[src/rtl/lbist_counter.sv]
// LBIST pattern/cycle up-counter with terminal-count decode and wrap pulse.
// Optional build macro COUNTER_SATURATE_EN: hold at MAX_COUNT instead of wrapping (wrap tied low).
module lbist_counter #(
    parameter int unsigned     BITS      = 8,
    parameter logic [BITS-1:0] MAX_COUNT = {BITS{1'b1}}
) (
    input  logic            clk,
    input  logic            rst,
    input  logic            inc,
    output logic [BITS-1:0] counter,
    output logic            tc,
    output logic            wrap
);

    logic            at_max;
    logic [BITS-1:0] counter_nxt;

    // Compare is on the BITS-wide register only; no adder carry-out is used.
    assign at_max = (counter == MAX_COUNT);
    assign tc     = at_max;

`ifdef COUNTER_SATURATE_EN

    always_comb begin
        counter_nxt = counter;
        if (inc && !at_max) begin
            counter_nxt = counter + BITS'(1);
        end
    end

    always_ff @(posedge clk or negedge rst) begin
        if (!rst) begin
            counter <= '0;
        end else begin
            counter <= counter_nxt;
        end
    end

    assign wrap = 1'b0;

`else

    logic wrap_nxt;

    always_comb begin
        counter_nxt = counter;
        wrap_nxt    = 1'b0;
        if (inc) begin
            if (at_max) begin
                counter_nxt = '0;
                wrap_nxt    = 1'b1;
            end else begin
                counter_nxt = counter + BITS'(1);
            end
        end
    end

    always_ff @(posedge clk or negedge rst) begin
        if (!rst) begin
            counter <= '0;
            wrap    <= 1'b0;
        end else begin
            counter <= counter_nxt;
            wrap    <= wrap_nxt;
        end
    end

`endif

endmodule

[config.mk]
export PLATFORM = asap7
export DESIGN_NAME = lbist_counter
export DESIGN_NICKNAME = d
export VERILOG_FILES = /design/src/rtl/lbist_counter.sv
export SDC_FILE = /design/constraint.sdc
export NUM_CORES = 1
export LEC_CHECK = 0
export ABC_AREA = 1
export BUFFER_PORTS_ARGS = -buffer_cell BUFx2_ASAP7_75t_R
export CAP_MARGIN = 20
export CORE_MARGIN = 1
export CORE_UTILIZATION = 36
export CORNER = BC
export DETAILED_ROUTE_END_ITERATION = 10
export MAX_ROUTING_LAYER = M5
export PLACE_DENSITY_LB_ADDON = 0.2
export SETUP_SLACK_MARGIN = 2.0
export SLEW_MARGIN = 25
export SYNTH_ARGS = -nofsm -noshare
export SYNTH_HDL_FRONTEND = slang
export SYNTH_SLANG_ARGS = --single-unit
[constraint.sdc]
# times in ps, capacitances in fF
create_clock -name clk -period 120 [get_ports clk]
set_input_delay 12 -clock clk [delete_from_list [all_inputs] [get_ports clk]]
set_output_delay 12 -clock clk [all_outputs]
set_load 1 [all_outputs]
==> Word level (Yosys, flattened, before mapping) <==
Cells that the tools add are included.
{ "word_totals": {"reg_bits": 9, "output_inout_bits": 10} }
{ "op_classes": {"n_addsub": 1, "n_eq_ne": 1, "n_mux": 3} }
{ "op_table": {"columns": ["op", "n"], "rows": [
  ["8-bit by 1-bit adder with 8-bit output (second input constant)", 1],
  ["8-bit equality test (second input constant)", 1],
  ["8-bit two-way mux", 1],
  ["1-bit two-way mux", 2]
]} }

==> Longest topological paths before layout <==
Gate-level depths: netlist (run 1).
{ "logic_depth": {"ltp_word": 3, "depth_mapped": 6} }

==> Least setup slack after synthesis (run 1) <==
Ideal clock, no wire load.
{ "synth_timing": {"path_type": "reg2reg", "from": "register counter[0]", "to": "register counter[6]", "setup_ps": 14.8, "arrival_time_ps": 121.3, "path_slack_ps": -16.1, "path_stages_with_launch": 6, "cell_sequence": "DFFASRHQNx1 -> INVx5 -> NAND2x2 -> NOR3x1 -> AND2x2 -> NOR2x2"} }
{ "synth_via": {"elab_chain_cells": 2, "word_cells_on_any_way": 3, "classes_between": "1 x add/sub; 1 x eq/ne; 1 x mux"} }
{ "synth_rtl": {"columns": ["element", "line_no", "rtl"], "rows": [
  ["start: declaration", "10", "output logic [BITS-1:0] counter,"],
  ["start signal: assignment", "63", "counter <= counter_nxt;"],
  ["8-bit by 1-bit adder with 8-bit output or 8-bit equality test (tied branches)", "53, 19", null],
  ["8-bit two-way mux (*)", "49", "if (at_max) begin"]
]} }
Every way passes the cells marked *; elsewhere a longest branch is shown, timed or not.
A chain may end at the register's enable or synchronous reset.

==> Worst setup path after layout (run 1) <==
{ "layout_timing": {"from": "register counter[5]", "to": "output tc"} }
{ "layout_via": {"elab_chain_cells": 1} }
{ "layout_rtl": {"columns": ["element", "line_no", "rtl"], "rows": [
  ["8-bit equality test", "19", "assign at_max = (counter == MAX_COUNT);"],
  ["end: declaration", "11", "output logic tc,"]
]} }
Every way passes these cells.

==> results of run 1 <==
==> per-layer routing <==
layer	vias to the layer above	track usage [%]	wire length, microns
M1	225	-	-
M2	286	7.07	46
M3	20	7.68	61
M4	13	1.36	6
M5	0	3.18	10
M6	0	-	0
M7	-	-	0
==> worst min path at each step <==
stage	slack, ps	to	startpoint	cells past startpoint
floorplan	-5	counter[0]	rst	0
global placement	17	counter[0]	rst	1
detailed placement	17	counter[0]	rst	1
CTS	3	counter[0]	rst	3
global route	4	counter[2]	rst	3
finish	3	counter[0]	rst	3
==> synth_stat cells, drive strengths merged <==
cell type,number
NAND3,1
TIEHI,1
XNOR2,1
XOR2,3
NOR3,3
OA21,1
AND2,2
NAND2,4
AOI21,3
NOR2,10
DFFASRHQN,9
INV,11
BUF,1
==> flip-flops by register name (all words and copies together) (netlist names) <==
| register | cells |
|---|---|
| counter | 8 |
| wrap | 1 |
==> power by group through the flow <==
stage	sequential (mW)	clock (mW)	combinational (mW)
global route	0.225	0.0905	0.626
finish	0.223	0.0855	0.606
global placement	0.231	0	0.443
CTS	0.223	0.0863	0.572
floorplan	0.251	0	0.273
detailed placement	0.231	0	0.445
==> cell type report <==
type                            instances  area, sq um  area share, %
Multi-Input combinational cell         28         3.75           29.6
Sequential cell                         9         3.41           27.0
Timing Repair Buffer                   35         3.19           25.2
Tap cell                               34        0.991           7.83
Inverter                               11        0.627           4.95
Tie cell                                9        0.394           3.11
Clock buffer                            4        0.292           2.30
==> cell families (layout without fill, tap and decap cells) <==
logic type / Yosys count / in the layout / share of synthesized area (%)
XOR/XNOR: 4 / 4 / 8.32
buffers and inverters: 12 / 50 / 8.69
AND/OR/NAND/NOR: 20 / 20 / 33.5
other: 1 / 9 / 0.555
AO/OA/AOI/OAI: 4 / 4 / 5.73
flip-flops: 9 / 9 / 43.3
==> metrics by stage <==
step / instance area, sq um / total power [mW] / hold slack (ps) / TNS (ps) / instances
after floorplan: 8.24 / 0.524 / -4.90 / -69.2 / 58
after global placement: 10.8 / 0.674 / 16.9 / -48.7 / 111
after detailed placement: 10.8 / 0.676 / 16.7 / -50.4 / 111
after CTS: 12.3 / 0.881 / 3.26 / -137 / 127
after global routing: 12.7 / 0.942 / 3.52 / -206 / 130
final: 12.7 / 0.914 / 3.10 / -146 / 130
==> worst reg2reg max path, stage delays in order (launching register included) <==
cell and delay, ps:
DFFASRHQNx1 42, BUFx6f 18, NOR2x2 9, NAND2x2 8, BUFx3 18, NOR2x1 10, AOI21x1 11, NOR2x2 8
==> what timing repair did <==
item,in CTS,in global routing
pin swaps,3,3
gates resized for setup,13,2
hold buffers,2,0
endpoints found under the setup margin,15,17
setup buffers,10,3
endpoints found under the hold margin,9,0
==> summary.md, run 1 <==
| Metric | Value |
|---|---|
| Total detailed-routing wirelength | `about 130 microns` |
| Setup ws final | `-21.3 ps` |
| Number of nets with antenna violations after routing | `0` |
| Final clock skew | `1.42 ps` |
| Share of total power in combinational logic | `between 60% and 70%` |
| Kind of start point of the critical path | `flop` |
| Leakage | `around 6.7 nW` |
| First-pass GRT wire length | `between 200 and 250 microns` |
| Remaining routing DRC violations | `0` |
| Congestion Overflow GR | `0` |
| Outcome | `finished, violations left` |
| Iteration-0 DRC Markers | `4` |
| Number of core rows | `17` |
| Area growth, synth to finish | `60.4%` |
| Maximum clock insertion buffer count | `2` |
| Sinks on the clock net | `9` |
| Crit path max-delay family | `flip-flops` |
| Measured slew at the worst slew-check pin | `between 30 and 40 ps` |
| Critical Path Source | `counter[5]` |
| Critical path, cell by cell | `NOR2x1, NAND2x1, NOR2x1, BUFx3` |
| Count of H-tree levels built during CTS | `1` |
| FF-to-FF setup slack | `-16 ps` |
| Worst supply voltage drop on vdd | `roughly 16 mV` |
| Relative contribution of the clock network to total power | `a little under a tenth` |
| Global-route usage over all layers | `just over 5%` |
| Full die area | `between 40 and 50 sq um` |
| Max incr delay on CP | `45 ps` |
| Die Height | `between 6 and 7 microns` |
| Most common cell after layout, fill and taps aside | `BUFx3` |
| Clk root buf | `BUFx2` |
| CTS buffer count | `3` |
| Clock network latency to the later pin of the worst-skew pair | `between 20 and 30 ps` |
| Layout filler cell count | `114` |
| Pin count of the biggest net entering global routing | `10` |
| Number of buffers added on ports | `12` |
| Critical Path End Type | `primary output` |
| Flops & latches, synth | `9` |
| Fraction of synthesized cell area taken by the top area cell type | `a little over two fifths` |
| Time the worst path needs with I/O delays and setup | `around 140 ps` |
| Share of the clock period used by the worst path after layout | `118%` |
| Upper clock frequency limit | `~7100 MHz` |
| Data arrival time of the critical path | `129 ps` |
| Final-report max-slew violation count | `0` |
| Switching part of the total | `between 30 and 40%` |
| Critical R2R Launch | `counter[0]` |
| Routed wirelength normalized by instance count | `a little under 1 microns` |
| Synth warnings | `1` |
| Number of cells produced by synthesis | `50` |
| Top fanout value on the critical path | `3` |
| Unrepaired setup endpoints after global routing | `true` |
| Worst Setup Path Type | `reg2out` |
| Last element of the critical path | `tc` |
| TritonCTS clock tree | `built` |
| Worst slew margin relative to its limit | `90.5%` |
| DR vias | `between 500 and 600` |
| Diodes inserted | `0` |
| Logic depth of the worst register-to-register path | `7` |
| Failing checks | `setup timing` |
| Total power per unit cell area | `72200 mW/mm^2` |
| Core Footprint | `roughly 21 sq um` |
| Layout Utilization | `about three fifths` |
| Sequential cell fraction of total power | `between 20% and 30%` |
| Effective utilization at floorplan | `~37%` |
| Number of endpoints failing setup at the final stage | `15` |
| Cell taking the most area after synthesis | `DFFASRHQNx1` |
| Vias per Instance | `~4.2` |
| Buffers & Inverters on Critical Path | `1` |
| Worst Hold Class | `in2async` |
| Int Power | `around 570 uW` |
| CP max stage cell | `DFFASRHQNx1` |
| Number of nets in the layout | `100` |
| Router iterations before antenna repair | `2` |
| IO Count | `13` |
| Synthesized area per cell | `0.158 sq um` |
| Reg-to-reg critical path endpoint | `counter[6]` |
| Number of max-capacitance violations reported | `0` |
| Place WS | `-11.4 ps` |
| Ratio of cells with drive above 1 in the final layout | `~63%` |
| HPWL after DPL | `between 90 and 100 microns` |
| GP Congestion | `slightly below 0.5` |
| Dominant cells by area after synthesis | `DFFASRHQNx1 43%, NOR2x2 9.2%, INVx1 5.5%` |
| Number of distinct library cells after synthesis | `18` |
| CP dominant cell by count | `NOR2x1` |
| Mapped cell area | `7.89 sq um` |
| Switch Pwr | `about 340 uW` |
| Hold Fails Final Rpt | `0` |
| Number of global-route vias before repair | `561` |
| Required time reported for the critical path endpoint | `between 100 and 150 ps` |
| Instance count on the critical path | `4` |
| Most used cells in the layout excluding fill and tap cells | `24 x BUFx3, 11 x BUFx2, 9 x DFFASRHQNx1, 9 x TIEHIx1` |
| Width of the die | `6.68 microns` |
| Sequential element share of the synthesized area | `43.3%` |
| Clock Pin Slew Worst Setup and Hold Paths | `approximately 14 ps` |
Power figures use the tool's default switching activity.
==> inputs of run 2 (changes only) <==
--- a/config.mk
+++ b/config.mk
@@ -14,7 +14,6 @@
 export DETAILED_ROUTE_END_ITERATION = 10
 export MAX_ROUTING_LAYER = M5
 export PLACE_DENSITY_LB_ADDON = 0.2
-export SETUP_SLACK_MARGIN = 2.0
 export SLEW_MARGIN = 25
 export SYNTH_ARGS = -nofsm -noshare
 export SYNTH_HDL_FRONTEND = slang
==> run 2 against run 1 <==
  * Final cell count unchanged
  * Highest routed layer unchanged
  * Cell area decreased by 0.11%
  * Fmax rose by 0.71%
  * Utilization down 0.068 points
  * Critical endpoint unchanged
  * Critical path type unchanged
  * Count of clock-buffer cells in the layout stayed put
  * Sequential share of layout area about the same
  * Clock skew decreased by 0.37 ps
  * First-iteration DRC count up 25%
  * Routed wire length rose by 5.6%
  * The flow still finishes with violations (setup timing)
  * Largest cell class unchanged
  * Global-route usage increased by 0.61 points
==> summary.md, run 2 (synthesis results as in run 1) <==
| Metric | Value |
|---|---|
| Outcome | `finished, violations left` |
| Failing checks | `setup timing` |
| Critical path, cell by cell | `BUFx6f, NOR2x2, NAND2x2, NOR2x1, BUFx3` |
| Final-report max-slew violation count | `0` |
| Number of global-route vias before repair | `577` |
| CP max stage cell | `DFFASRHQNx1` |
| Global-route usage over all layers | `around 5.7%` |
| M3 routed WL | `roughly 67 microns` |
| Register ranked first by flip-flop count | `counter` |
| Time the worst path needs with I/O delays and setup | `about 140 ps` |
| Area growth, synth to finish | `60.3%` |
| Required time reported for the critical path endpoint | `approximately 110 ps` |
| Effective utilization at floorplan | `a little under two fifths` |
| Total power per unit cell area | `72600 mW/mm^2` |
| Full die area | `around 45 sq um` |
| CTS buffer count | `3` |
| Width of the die | `~6.7 microns` |
| Max incr delay on CP | `between 40 and 50 ps` |
| Most common cell after layout, fill and taps aside | `BUFx3` |
| Worst slew margin relative to its limit | `between 90% and 100%` |
| Die Height | `between 6 and 7 microns` |
| Share of the clock period used by the worst path after layout | `117%` |
| Ratio of cells with drive above 1 in the final layout | `62.5%` |
| Placed instance area | `~11 sq um` |
| Total length of routed M4 wires | `~5 microns` |
| Clock Pin Slew Worst Setup and Hold Paths | `14 ps` |
| Kind of start point of the critical path | `flop` |
| Measured slew at the worst slew-check pin | `between 30 and 40 ps` |
| Number of core rows | `17` |
| Flip-flop count of the largest register after layout | `8` |
| Count of H-tree levels built during CTS | `1` |
| First-pass GRT wire length | `between 200 and 250 microns` |
| Sinks on the clock net | `9` |
| Final clock skew | `~1.1 ps` |
| Number of endpoints failing setup at the final stage | `15` |
| Worst Hold Class | `in2async` |
| Number of max-capacitance violations reported | `0` |
| Unrepaired setup endpoints after global routing | `true` |
| Place WS | `-13.4 ps` |
| Maximum clock insertion buffer count | `2` |
| TritonCTS clock tree | `built` |
| Critical Path End Type | `primary output` |
| Worst Setup Path Type | `reg2out` |
| Clk root buf | `BUFx2` |
| Top fanout value on the critical path | `3` |
| GP Congestion | `around 0.49` |
| Router iterations before antenna repair | `2` |
| Routed wirelength normalized by instance count | `approximately 1 microns` |
| Hold Fails Final Rpt | `0` |
| DR vias | `approximately 550` |
| Number of nets in the layout | `100` |
| Post-layout instance count excluding filler cells | `130` |
| Congestion Overflow GR | `0` |
| Wire length on M2 | `approximately 46 microns` |
| Post-route cell area | `around 13 sq um` |
| Iteration-0 DRC Markers | `5` |
| Upper clock frequency limit | `7130 MHz` |
| Count of placed standard cells including taps | `111` |
| Setup ws final | `-20.3 ps` |
| Number of buffers added on ports | `12` |
| Diodes inserted | `0` |
| Clock network latency to the later pin of the worst-skew pair | `~29 ps` |
| Data arrival time of the critical path | `around 130 ps` |
| Most used cells in the layout excluding fill and tap cells | `24 x BUFx3, 11 x BUFx2, 9 x DFFASRHQNx1, 9 x TIEHIx1` |
| Leakage | `around 6.7 nW` |
| IO Count | `13` |
| Total detailed-routing wirelength | `roughly 130 microns` |
| Number of nets with antenna violations after routing | `0` |
| Vias per Instance | `between 4 and 5` |
| Largest registers ranked by flip-flop count | `counter: 8 flops, wrap: 1 flops` |
| Total negative slack | `-149 ps` |
| Core Footprint | `around 21 sq um` |
| Pin count of the biggest net entering global routing | `10` |
| Worst hold margin | `just over 3 ps` |
| HPWL after DPL | `around 110 microns` |
| Worst supply voltage drop on vdd | `between 15 and 20 mV` |
| Remaining routing DRC violations | `0` |
[run 2: changes by cell type in the layout (fill, tap and decap cells not counted)]
cell	change
INVx2	+1
INVx3	-1
[run 2: path summary, 6_finish.rpt]
path / start / cells past startpoint / slack, ps / end
worst max-delay path: counter[0] / 5 / -20 / tc
worst min-delay path: rst / 3 / 3 / counter[6]
worst max register to register: counter[0] / 7 / -17 / counter[6]
worst min register to register: counter[7] / 3 / 54 / counter[7]
max in group asynchronous: rst / 3 / 106 / counter[1]
min in group clk: inc / 3 / 3 / counter[6]
[run 2: repair_timing]
item | CTS | global route
endpoints found under the hold margin | 9 | 0
hold buffers | 2 | 0
cloned | 0 | 0
endpoints found under the setup margin | 15 | 16
setup buffers | 12 | 1
pin swaps | 5 | 4
gates resized for setup | 13 | 1
[run 2: per-stage QoR]
step	power (mW)	utilization, %
floorplan	0.524	-
global placement	0.675	50.5
detailed placement	0.680	50.5
CTS	0.904	58.6
global route	0.949	59.3
finish	0.918	59.3
[run 2: per-layer routing]
metal	track usage [%]	vias up	share of wire, %
M7	-	-	0
M6	-	0	0
M5	3.88	0	9.8
M4	1.55	14	3.8
M3	8.56	18	51
M2	7.64	293	35
M1	-	224	-
[run 2: cell type report]
type,instances,area (sq um)
Clock buffer,4,0.292
Fill cell,117,8.68
Inverter,11,0.612
Multi-Input combinational cell,28,3.75
Sequential cell,9,3.41
Tap cell,34,0.991
Tie cell,9,0.394
Timing Repair Buffer,35,3.19
[run 2: where the power goes]
part           switching, mW  internal (mW)
combinational          0.260          0.349
sequential            0.0395          0.184
clock                 0.0414         0.0441
total                  0.341          0.577
[run 2: worst max-delay path, delay by kind of cell, from the launching register on]
family        cells  cell delay [ps]
buf+inv           2               30
flops             1               43
simple gates      3               25
==> inputs of run 3 (changes only) <==
--- a/config.mk
+++ b/config.mk
@@ -13,8 +13,9 @@
 export CORNER = BC
 export DETAILED_ROUTE_END_ITERATION = 10
 export MAX_ROUTING_LAYER = M5
-export PLACE_DENSITY_LB_ADDON = 0.2
+export PLACE_DENSITY = 0.66
 export SLEW_MARGIN = 25
 export SYNTH_ARGS = -nofsm -noshare
 export SYNTH_HDL_FRONTEND = slang
 export SYNTH_SLANG_ARGS = --single-unit
+export TNS_END_PERCENT = 50
==> run 3 against run 2 <==
  * The flow still finishes with violations (setup timing)
  * Sequential cell count did not move
  * Routed wire length rose by 4.5%
  * Die area did not move
  * Utilization fell by 2.0 points
  * Cell area fell by 3.3%
  * Count of clock-buffer cells in the layout did not move
  * Global-route usage rose by 0.65 points
  * Non-clock buffer count fell by 4
  * Hold slack improved by 0.51 ps
  * Largest cell class unchanged
==> summary.md, run 3 (synthesis results as in run 1) <==
| Metric | Value |
|---|---|
| Area growth, synth to finish | `54.9%` |
| Reg-to-reg critical path endpoint | `counter[6]` |
| Required time reported for the critical path endpoint | `~110 ps` |
| Ratio of cells with drive above 1 in the final layout | `around three fifths` |
| Most common cell after layout, fill and taps aside | `BUFx3` |
| Share of total power in combinational logic | `roughly 64%` |
| Final-report max-slew violation count | `0` |
| GRT Max-Usage Layer | `M2` |
| Measured slew at the worst slew-check pin | `between 30 and 40 ps` |
| CP max stage cell | `DFFASRHQNx1` |
| Worst slew margin relative to its limit | `between 90% and 100%` |
| GP Congestion | `between 0.4 and 0.5` |
| Flip-flop count of the largest register after layout | `8` |
| Global routing M3 resource utilization | `a little under a tenth` |
| Number of nets in the layout | `96` |
| Critical Path End Type | `primary output` |
| Top fanout value on the critical path | `3` |
| Most used cells in the layout excluding fill and tap cells | `21 x BUFx3, 11 x BUFx2, 9 x DFFASRHQNx1, 9 x TIEHIx1` |
| M4 track utilization from global routing | `1.26%` |
| Failing checks | `setup timing` |
| Full die area | `approximately 45 sq um` |
| IO Count | `13` |
| Leakage | `about 6.3 nW` |
| Width of the die | `6.68 microns` |
| Sequential cell fraction of total power | `25.9%` |
| Pin count of the biggest net entering global routing | `10` |
| Global Route M2 Usage | `roughly a tenth` |
| HPWL after DPL | `around 100 microns` |
| Share of the clock period used by the worst path after layout | `119%` |
| Worst supply voltage drop on vdd | `17.7 mV` |
| Core Footprint | `between 20 and 25 sq um` |
| Place WS | `-13.2 ps` |
| Outcome | `finished, violations left` |
| First-pass GRT wire length | `257 microns` |
| Clk root buf | `BUFx2` |
| Congestion Overflow GR | `0` |
| DR vias | `548` |
| Number of nets with antenna violations after routing | `0` |
| Total power per unit cell area | `~71000 mW/mm^2` |
| Unrepaired setup endpoints after global routing | `true` |
| Remaining routing DRC violations | `0` |
| CTS buffer count | `3` |
| Switch Pwr | `~340 uW` |
| Time the worst path needs with I/O delays and setup | `between 100 and 150 ps` |
| Relative contribution of the clock network to total power | `under 10%` |
| Kind of start point of the critical path | `flop` |
| Worst Hold Class | `in2async` |
| Number of global-route vias before repair | `approximately 590` |
| Routed wirelength normalized by instance count | `about 1.1 microns` |
| Count of H-tree levels built during CTS | `1` |
| Max incr delay on CP | `44 ps` |
| Critical path, cell by cell | `BUFx6f, NOR2x2, NAND2x2, NOR2x1, BUFx3` |
| Number of core rows | `17` |
| Register ranked first by flip-flop count | `counter` |
| Number of max-capacitance violations reported | `0` |
| Diodes inserted | `0` |
| Logic depth of the worst register-to-register path | `7` |
| Maximum clock insertion buffer count | `2` |
| Final clock skew | `around 1.3 ps` |
| Critical R2R Launch | `counter[0]` |
| Sinks on the clock net | `9` |
| Router iterations before antenna repair | `2` |
| Worst Setup Path Type | `reg2out` |
| Hold Fails Final Rpt | `0` |
| TritonCTS clock tree | `built` |
| Iteration-0 DRC Markers | `9` |
| FF-to-FF setup slack | `-19 ps` |
| Number of buffers added on ports | `12` |
| Setup ws final | `-22.8 ps` |
| Die Height | `between 6 and 7 microns` |
| Clock Pin Slew Worst Setup and Hold Paths | `about 13 ps` |
| Clock network latency to the later pin of the worst-skew pair | `roughly 28 ps` |
| Largest registers ranked by flip-flop count | `counter: 8 flops, wrap: 1 flops` |
| Global-route usage over all layers | `under 10%` |
| Effective utilization at floorplan | `a little under two fifths` |
| Data arrival time of the critical path | `131 ps` |
| Upper clock frequency limit | `between 7000 and 8000 MHz` |
| Number of endpoints failing setup at the final stage | `16` |
| Switching part of the total | `approximately two fifths` |
| Total detailed-routing wirelength | `approximately 140 microns` |
| Vias per Instance | `roughly 4.3` |
| Int Power | `about 530 uW` |
| Total negative slack | `-157 ps` |
run 3: cell types whose count changed in the layout (fill, tap and decap cells not counted), sizes merged:
cell	delta
BUF	-4
run 3: routing by layer:
metal / wire [microns] / vias to the layer above
M1: - / 217
M2: 44 / 286
M3: 69 / 28
M4: 12 / 17
M5: 11 / 0
M6: 0 / 0
M7: 0 / -
run 3: worst max-delay path by stage:
stage	startpoint	end	slack [ps]
CTS	counter[0]	tc	-23
finish	counter[0]	tc	-23
global route	counter[0]	tc	-28
global placement	counter[0]	counter[6]	-11
detailed placement	counter[0]	counter[6]	-13
floorplan	counter[0]	counter[6]	-15
run 3: area by class of cell:
class	instances	area, sq um
sequential	9	3.41
fill	122	9.10
inverter	11	0.627
timing repair buffer	31	2.76
multi-input combinational	28	3.75
tie	9	0.394
tap	34	0.991
clock buffer	4	0.292
run 3: worst max-delay path, delay by kind of cell (launching register included):
kind / cells / cell delay [ps]
buffers and inverters: 2 / 31
DFF: 1 / 44
and+or+nand+nor: 3 / 26
run 3: power by group through the flow:
stage               combinational (mW)  clock [mW]  sequential, mW
floorplan                        0.271           0           0.251
global placement                 0.443           0           0.231
CTS                              0.577      0.0853           0.225
finish                           0.558      0.0844           0.225
global route                     0.581      0.0900           0.229
detailed placement               0.445           0           0.233
run 3: repair_timing:
action                                  CTS  global route
hold endpoints to repair                  9             0
hold buffers                              2             0
setup buffers                            10             0
gates resized for setup                  15             0
pin swaps                                 4             2
endpoints found under the setup margin   15            16
run 3: stage by stage:
step	hold slack (ps)	total power [mW]	cells	area, sq um	utilization (%)
after global placement	16.9	0.675	111	10.8	50.5
after global routing	4.86	0.899	126	12.2	57.3
after floorplan	-4.90	0.522	58	8.24	-
final	3.56	0.867	126	12.2	57.3
after detailed placement	16.9	0.678	111	10.8	50.5
after CTS	3.69	0.887	127	12.4	58.0
